$ cat src/rtl/addsub_pkg.sv
// Shared constants and FSM encoding for the byte-serial add/subtract sequencer.
// Latency: n/a (declarations only).
// Backpressure: n/a (declarations only).
package addsub_pkg;

    localparam int BYTE_W = 8;

    typedef enum logic [1:0] {
        S_IDLE = 2'd0,
        S_RUN  = 2'd1,
        S_DONE = 2'd2
    } state_t;

endpackage

$ cat src/rtl/rca_8.sv
// 8-bit ripple-carry adder shared by the byte-serial sequencer.
// Latency: combinational, zero cycles.
// Backpressure: none; pure datapath.
module rca_8 (
    input  logic [7:0] a,
    input  logic [7:0] b,
    input  logic       cin,
    output logic [7:0] sum,
    output logic       cout
);

    logic carry;

    // Ripple the carry from bit 0 upward.
    always_comb begin
        sum   = '0;
        carry = cin;
        for (int k = 0; k < 8; k++) begin
            sum[k] = a[k] ^ b[k] ^ carry;
            carry  = (a[k] & b[k]) | (carry & (a[k] ^ b[k]));
        end
        cout = carry;
    end

endmodule

$ cat src/rtl/addsub_seq_ctrl.sv
// Byte-serial N-byte add/subtract over one shared rca_8, LSB first; optional ADDSUB_OVF_EN adds signed overflow.
// Latency: done pulses NBYTES+1 cycles after the accepting edge; one request per NBYTES+1 cycles.
// Backpressure: start is only accepted in IDLE or DONE; starts during RUN are dropped, never queued.
module addsub_seq_ctrl
    import addsub_pkg::*;
#(
    parameter int NBYTES = 4
) (
    input  logic                       clk,
    input  logic                       rst,
    input  logic                       start,
    input  logic                       sub,
    input  logic [BYTE_W*NBYTES-1:0]   a,
    input  logic [BYTE_W*NBYTES-1:0]   b,
    output logic                       busy,
    output logic                       done,
    output logic [BYTE_W*NBYTES-1:0]   result,
    output logic                       cout
`ifdef ADDSUB_OVF_EN
    ,
    output logic                       ovf
`endif
);

    localparam int W  = BYTE_W * NBYTES;
    localparam int IW = $clog2(NBYTES);
    localparam logic [IW-1:0] LAST = IW'(NBYTES - 1);

    state_t          state_q, state_d;
    logic [W-1:0]    a_q, a_d, b_q, b_d, result_q, result_d;
    logic            sub_q, sub_d, c_q, c_d;
    logic [IW-1:0]   i_q, i_d;
    logic            busy_q, busy_d, done_q, done_d, cout_q, cout_d;
`ifdef ADDSUB_OVF_EN
    logic            ovf_q, ovf_d;
`endif

    logic [BYTE_W-1:0] op_a, op_b, sum;
    logic              carry_out;

    // Select the current operand byte; B is inverted for two's-complement subtract.
    always_comb begin
        op_a = a_q[BYTE_W*i_q +: BYTE_W];
        op_b = b_q[BYTE_W*i_q +: BYTE_W] ^ {BYTE_W{sub_q}};
    end

    rca_8 u_rca (
        .a    (op_a),
        .b    (op_b),
        .cin  (c_q),
        .sum  (sum),
        .cout (carry_out)
    );

    // Next-state and next-output computation; DONE accepts start like IDLE for back-to-back ops.
    always_comb begin
        state_d  = state_q;
        a_d      = a_q;
        b_d      = b_q;
        sub_d    = sub_q;
        c_d      = c_q;
        i_d      = i_q;
        result_d = result_q;
        cout_d   = cout_q;
`ifdef ADDSUB_OVF_EN
        ovf_d    = ovf_q;
`endif
        case (state_q)
            S_IDLE, S_DONE: begin
                if (start) begin
                    a_d      = a;
                    b_d      = b;
                    sub_d    = sub;
                    c_d      = sub;
                    i_d      = '0;
                    result_d = '0;
                    cout_d   = 1'b0;
`ifdef ADDSUB_OVF_EN
                    ovf_d    = 1'b0;
`endif
                    state_d  = S_RUN;
                end else begin
                    state_d  = S_IDLE;
                end
            end
            S_RUN: begin
                result_d[BYTE_W*i_q +: BYTE_W] = sum;
                c_d = carry_out;
                if (i_q == LAST) begin
                    state_d = S_DONE;
                    cout_d  = carry_out;
`ifdef ADDSUB_OVF_EN
                    ovf_d   = (op_a[BYTE_W-1] == op_b[BYTE_W-1]) &&
                              (sum[BYTE_W-1] != op_a[BYTE_W-1]);
`endif
                end else begin
                    i_d = i_q + IW'(1);
                end
            end
            default: state_d = S_IDLE;
        endcase
        busy_d = (state_d == S_RUN);
        done_d = (state_d == S_DONE);
    end

    // Single state/output register bank; reset aborts any operation in flight.
    always_ff @(posedge clk) begin
        if (rst) begin
            state_q  <= S_IDLE;
            a_q      <= '0;
            b_q      <= '0;
            sub_q    <= 1'b0;
            c_q      <= 1'b0;
            i_q      <= '0;
            result_q <= '0;
            busy_q   <= 1'b0;
            done_q   <= 1'b0;
            cout_q   <= 1'b0;
`ifdef ADDSUB_OVF_EN
            ovf_q    <= 1'b0;
`endif
        end else begin
            state_q  <= state_d;
            a_q      <= a_d;
            b_q      <= b_d;
            sub_q    <= sub_d;
            c_q      <= c_d;
            i_q      <= i_d;
            result_q <= result_d;
            busy_q   <= busy_d;
            done_q   <= done_d;
            cout_q   <= cout_d;
`ifdef ADDSUB_OVF_EN
            ovf_q    <= ovf_d;
`endif
        end
    end

    assign busy   = busy_q;
    assign done   = done_q;
    assign result = result_q;
    assign cout   = cout_q;
`ifdef ADDSUB_OVF_EN
    assign ovf    = ovf_q;
`endif

endmodule

$ cat config.mk
export PLATFORM = ihp-sg13g2
export DESIGN_NAME = addsub_seq_ctrl
export DESIGN_NICKNAME = d
export VERILOG_FILES = /design/src/rtl/addsub_pkg.sv /design/src/rtl/rca_8.sv /design/src/rtl/addsub_seq_ctrl.sv
export SDC_FILE = /design/constraint.sdc
export NUM_CORES = 1
export LEC_CHECK = 0
export CELL_PAD_IN_SITES_DETAIL_PLACEMENT = 2
export CELL_PAD_IN_SITES_GLOBAL_PLACEMENT = 2
export CORE_MARGIN = 20
export CORE_UTILIZATION = 41
export DETAILED_ROUTE_END_ITERATION = 6
export DONT_BUFFER_PORTS = 1
export PLACE_DENSITY_LB_ADDON = 0.1
export SLEW_MARGIN = 20
export SYNTH_ARGS = -nofsm -noshare
export SYNTH_HDL_FRONTEND = slang
export SYNTH_SLANG_ARGS = --single-unit
$ cat constraint.sdc
create_clock -name clk -period 2.7 [get_ports clk]
set_clock_uncertainty 0.15 [all_clocks]
set_input_delay 0.27 -clock clk [delete_from_list [all_inputs] [get_ports clk]]
set_output_delay 0.27 -clock clk [all_outputs]
set_load 0.02 [all_outputs]
==> impl_metrics.yaml, run 1 <==
logic_synthesis:
  yosys_warnings: 1
  avgSynthCellArea_um2: 16.1
  seq_area_frac_synth_pct: 48.7
  netlist_area_mm2: 0.0104
  synthFlopType: "dfrbpq_1"
  syn_inst: 642
  ys_ff_latch: 103
  synth_cell_types: 39
min_path:
  hp-class: "primary input to flop"
  hold_path_end: "i_q[0]"
  worstHoldStart: "rst"
  min_path_cells: 3
timing:
  finalCritPeriodShare_pct: 93.0
  rsz0062_at_grt: "false"
  clock.fmax_ghz: 0.398
  worstMarginPinSlew_ps: 488
  drv_fanout: 1
  finalSetupTns_ps: 0
  setup_slack_ps: 190
  max_slew_margin_pct: 80.5
  hold_violations: 0
  finalMaxSlewViolations: 0
  setup_violations: 0
  period_minus_slack_ps: 2510
final_layout:
  layout_common_cells: "nand2_1, a21oi_1, dfrbpq_1, tiehi, dlygate4sd3_1"
  antenna-diode-count: 0
  final_common_cell: "nand2_1"
  layout.cells.non_filler: 841
  area_growth_pct: 24.5
  nets: 902
  post_route_cells_drive_above_1_share_pct: 4.16
floorplan:
  fp-row-count: 41
  num_io_pins: 103
  taps: 0
  die_w_um: 199
  dieArea_mm2: 0.0396
  start_util_pct: 42.2
  dieHeight_um: 199
  core_region_area_mm2: 0.0245
grt:
  grt_pass1_vias: 5422
  grt_pass1_wl_mm: 40.4
  gr-total-overflow: 0
  grt_max_degree: 86
  antenna_found_initial: 0
  grtUsageTotal_pct: 9.12
clocking:
  numCtsBuffers: 17
  clkSinkCount: 103
  clock_latency_ps: 300
  cts_resized: 0
  cts-root-buf: "buf_8"
  clkTransAtPathRegs_ps: 30
  clockBufferDepth: 2
  htreeDepth: 4
  postCtsSetupRepairBufs: 0
  cts_tree: "built"
  cts.hold.buffers_added: 67
detailed_routing:
  wl_mm: 27.4
  antenna_left: 0
  wirelength_metal2_mm: 15.8
  top_layer: "Metal4"
  via_per_inst: 6.04
  drtIter0Drc: 193
  dr_wl_metal3_mm: 11.2
  drt_pass1_iterations: 6
  metal4WireLength_um: 330
  drcViolationCount: 0
  via_count: 5082
  routedWlPerCell_um: 32.6
power:
  swShare_pct: 19.2
  seqPwrFrac_pct: 54.7
  clkPwrFrac_pct: 34.3
  ir_worst_vdd_mv: 5.34
  power.leakage_nw: 790
  internal_power_mw: 3.23
  switching_power_mw: 0.767
  cellPowerDensity_mw_per_mm2: 310
  pwr-share-comb_pct: 11.0
setup_path:
  crit_fanout: 8
  cp_num_buf_inv: 1
  timing.rr.end: "result[31]"
  start_kind: "flop"
  cp_cell_sequence: "buf_4, mux4_1, nor2b_2, a21oi_1, a22oi_1, or3_1, a22oi_1, and3_1, o21ai_1, xnor2_1, o21ai_1"
  cp_data_arrival_time_ps: 2520
  crit_path_end_kind: "flop"
  slowest_delay_ps: 300
  worstReg2RegStart: "i_q[0]"
  r2r_cells: 11
  crit_type: "flop to flop"
  cpMaxStageDelayCell: "o21ai_1"
  cp_top_family: "compound AO/OA/AOI/OAI gates"
  critPathRequiredTime_ps: 2710
  rrSetupSlack_ps: 190
placement:
  gp_congestion: 0.552
  dpl_worst_slack_ps: 205
  dpl.cell_count: 733
  port_buffers: 0
  dp_hpwl_mm: 19.5
outcome:
  violations: "max-fanout violations"
  status: "finished, violations left"
flow_run:
  cap_viol_max_count: 0
kinds of logic after synthesis:
kind of cell / after synthesis / synth area share, %
AO/OA/AOI/OAI: 164 / 15.2
XOR/XNOR: 19 / 2.66
buffers and inverters: 76 / 6.48
flip-flops: 103 / 48.7
multiplexers: 20 / 6.58
other: 1 / 0.0700
AND/OR/NAND/NOR: 259 / 20.3
metrics by stage:
| step | hold slack (ps) | cell area [µm²] | util, % | power (mW) |
|---|---|---|---|---|
| after detailed placement | 142 | 10900 | 44.4 | 2.56 |
| after global routing | 17.2 | 12900 | 52.6 | 4.12 |
| after global placement | 137 | 10900 | 44.4 | 2.54 |
| after CTS | 17.7 | 12800 | 52.1 | 4.01 |
| after floorplan | 127 | 11100 | - | 2.48 |
| final | 30.8 | 12900 | 52.6 | 4.00 |
cells in the mapped netlist, drive strengths merged, types with 2 or more instances:
| library cell | count | share of area [%] |
|---|---|---|
| a21o | 5 | 0.63 |
| a21oi | 107 | 9.5 |
| a221oi | 7 | 0.98 |
| a22oi | 13 | 1.4 |
| and2 | 8 | 0.70 |
| and3 | 5 | 0.61 |
| and4 | 2 | 0.28 |
| buf | 54 | 5.3 |
| dfrbpq | 103 | 49 |
| inv | 22 | 1.2 |
| mux2 | 4 | 0.70 |
| mux4 | 16 | 5.9 |
| nand2 | 166 | 12 |
| nand2b | 10 | 0.88 |
| nand3 | 23 | 2.0 |
| nand4 | 3 | 0.32 |
| nor2 | 15 | 1.1 |
| nor2b | 12 | 1.1 |
| nor3 | 10 | 1.0 |
| o21ai | 32 | 2.8 |
| xnor2 | 17 | 2.4 |
| xor2 | 2 | 0.28 |
worst register-to-register path, stage by stage (launching register included):
cell	delay, ps
dfrbpq_1	190
buf_4	150
mux4_1	290
nor2b_2	220
a21oi_1	100
a22oi_1	250
or3_1	250
a22oi_1	100
and3_1	100
o21ai_1	300
xnor2_1	160
o21ai_1	120
flip-flops by register name (all words and copies together) (netlist names):
register	cells
sub_q	1
c_q	1
i_q	2
result	32
busy	1
state_q	1
a_q	32
cout	1
b_q	32
final cells by class:
cell class | count | area [µm²]
clock buffers | 17 | 749
clock inverters | 9 | 49.0
tie cells | 103 | 748
fillers | 1501 | 11600
inverters | 22 | 122
repair buffers | 125 | 1550
flip-flops and latches | 103 | 5050
multi-input cells | 462 | 4640
power groups by stage:
stage               clock network (mW)  logic [mW]  registers [mW]
floorplan                            0       0.288            2.19
global placement                     0       0.334            2.21
detailed placement                   0       0.348            2.21
CTS                               1.40       0.429            2.19
global route                      1.45       0.482            2.19
finish                            1.37       0.438            2.19
layer usage:
| layer | GRT usage [%] | up-vias |
|---|---|---|
| Metal5 | 0 | - |
| Metal3 | 13.4 | 54 |
| Metal1 | - | 2579 |
| Metal4 | 0 | 0 |
| Metal2 | 24.4 | 2449 |
worst max-delay path by stage:
stage           start    endpoint  cells after the start
2_1_floorplan  i_q[0]  result[14]                     12
4_1_cts        i_q[0]  result[21]                     11
3_3_place_gp   i_q[0]  result[23]                     11
6_report       i_q[0]  result[31]                     11
5_1_grt        i_q[0]  result[31]                     11
3_5_place_dp   i_q[0]  result[31]                     11
(Power assumes the default switching activity.)
==> run 2: changes to the inputs <==
- CORE_ASPECT_RATIO: unset -> 0.7
- PLACE_DENSITY: unset -> 0.87
- PLACE_DENSITY_LB_ADDON: 0.1 -> unset
==> impl_metrics.yaml, run 2 (synthesis gave the netlist of run 1 again) <==
outcome:
  status: "finished, violations left"
  violations: "max-fanout violations"
flow_run:
  cap_viol_max_count: 0
clocking:
  clkTransAtPathRegs_ps: 30
  clock_latency_ps: 300
  clkSinkCount: 103
  htreeDepth: 4
  numCtsBuffers: 17
  cts_tree: "built"
  cts-root-buf: "buf_8"
  clockBufferDepth: 2
floorplan:
  start_util_pct: 42.5
  core_region_area_mm2: 0.0244
  die_w_um: 230
  num_io_pins: 103
  taps: 0
  dieArea_mm2: 0.0398
  fp-row-count: 34
  dieHeight_um: 173
detailed_routing:
  wirelength_metal2_mm: 19.4
  drtIter0Drc: 393
  antenna_left: 0
  via_per_inst: 6.70
  via_count: 5682
  drt_pass1_iterations: 5
  wl_mm: 35.3
  drcViolationCount: 0
  top_layer: "Metal5"
  metal4WireLength_mm: 2.31
  routedWlPerCell_um: 41.6
  dr_wl_metal3_mm: 13.6
setup_path:
  crit_path_end_kind: "flop"
  start_kind: "flop"
  rrSetupSlack_ps: 40
  crit_fanout: 7
  crit_type: "flop to flop"
  critPathRequiredTime_ps: 2730
  worstReg2RegStart: "i_q[0]"
  cp_data_arrival_time_ps: 2690
  r2r_cells: 12
  timing.rr.end: "c_q"
power:
  ir_worst_vdd_mv: 8.49
  power.leakage_nw: 776
  cellPowerDensity_mw_per_mm2: 315
min_path:
  hp-class: "primary input to flop"
  worstHoldStart: "rst"
  min_path_cells: 3
  hold_path_end: "result[6]"
grt:
  gr-total-overflow: 0
  grtUsageTotal_pct: 10.8
  grt_pass1_vias: 5710
  grt_pass1_wl_mm: 48.0
  grt_max_degree: 86
  antenna_found_initial: 0
final_layout:
  layout_common_cells: "nand2_1, a21oi_1, tiehi"
  antenna-diode-count: 0
  area_growth_pct: 25.5
  final_common_cell: "nand2_1"
  nets: 909
  final_cell_area_mm2: 0.0130
  post_route_cells_drive_above_1_share_pct: 4.60
placement:
  port_buffers: 0
  gp_congestion: 0.525
  dp_hpwl_mm: 20.2
  placed_area_mm2: 0.0109
  dpl_worst_slack_ps: 133
timing:
  drv_fanout: 1
  worstMarginPinSlew_ps: 622
  setup_violations: 0
  setup_slack_ps: 43.0
  max_slew_margin_pct: 75.2
  period_minus_slack_ps: 2660
  hold_violations: 0
  finalCritPeriodShare_pct: 98.4
  finalMaxSlewViolations: 0
  clock.fmax_ghz: 0.376
[run 2: cell count changes in the layout (fill, tap and decap cells not counted)]
| cell | delta |
|---|---|
| dfrbpq_2 | +2 |
| buf_8 | +4 |
| buf_1 | +5 |
| dfrbpq_1 | -2 |
| buf_4 | -2 |
[run 2: layout make-up]
type                       count  area (µm²)
clock inverter                 9        49.0
timing repair buffer         132        1650
multi-input combinational    462        4640
clock buffer                  17         749
sequential                   103        5050
inverter                      22         122
tie                          103         748
fill                        1481       11400
[run 2: critical path, stage by stage (launching register included)]
cell      delay (ps)
dfrbpq_2         270
buf_1            150
mux4_1           360
nand2b_1         210
o21ai_1          170
a22oi_1          180
and3_2           180
a221oi_1         200
a22oi_1          240
buf_1            130
a21oi_1           80
o21ai_1           90
a21o_1           140
[run 2: worst max-delay path by stage]
stage                start    endpoint  slack [ps]  cells past startpoint
global placement    i_q[0]  result[31]         290                     11
global route        i_q[0]         c_q         -60                     12
CTS                 i_q[0]  result[15]          90                     11
detailed placement  i_q[0]  result[15]         130                     11
finish              i_q[0]         c_q          40                     12
floorplan           i_q[0]  result[14]         680                     12
[run 2: through the flow]
stage | hold slack [ps] | instances | total power [mW] | util [%] | setup TNS (ps)
floorplan | 127 | 744 | 2.48 | - | 0
global placement | 135 | 735 | 2.55 | 44.9 | 0
detailed placement | 141 | 735 | 2.57 | 44.9 | 0
CTS | 9.64 | 827 | 4.03 | 52.6 | 0
global route | 19.2 | 848 | 4.20 | 53.4 | -110
finish | 28.5 | 848 | 4.09 | 53.4 | 0
[run 2: layer usage]
layer,up-vias,GRT usage [%]
Metal4,4,0.216
Metal1,2583,-
Metal2,2853,29.6
Metal3,242,14.9
Metal5,-,0
[run 2: power by group]
group | total (mW) | switching, mW | internal [mW]
clock | 1.40 | 0.505 | 0.898
combinational | 0.495 | 0.301 | 0.194
sequential | 2.19 | 0.0439 | 2.15
[run 2: timing repair]
action,4_1_cts,5_1_grt
gates resized for setup,0,2
setup endpoints to repair,0,15
setup buffers,0,5
hold buffers,66,1
hold endpoints to repair,85,1
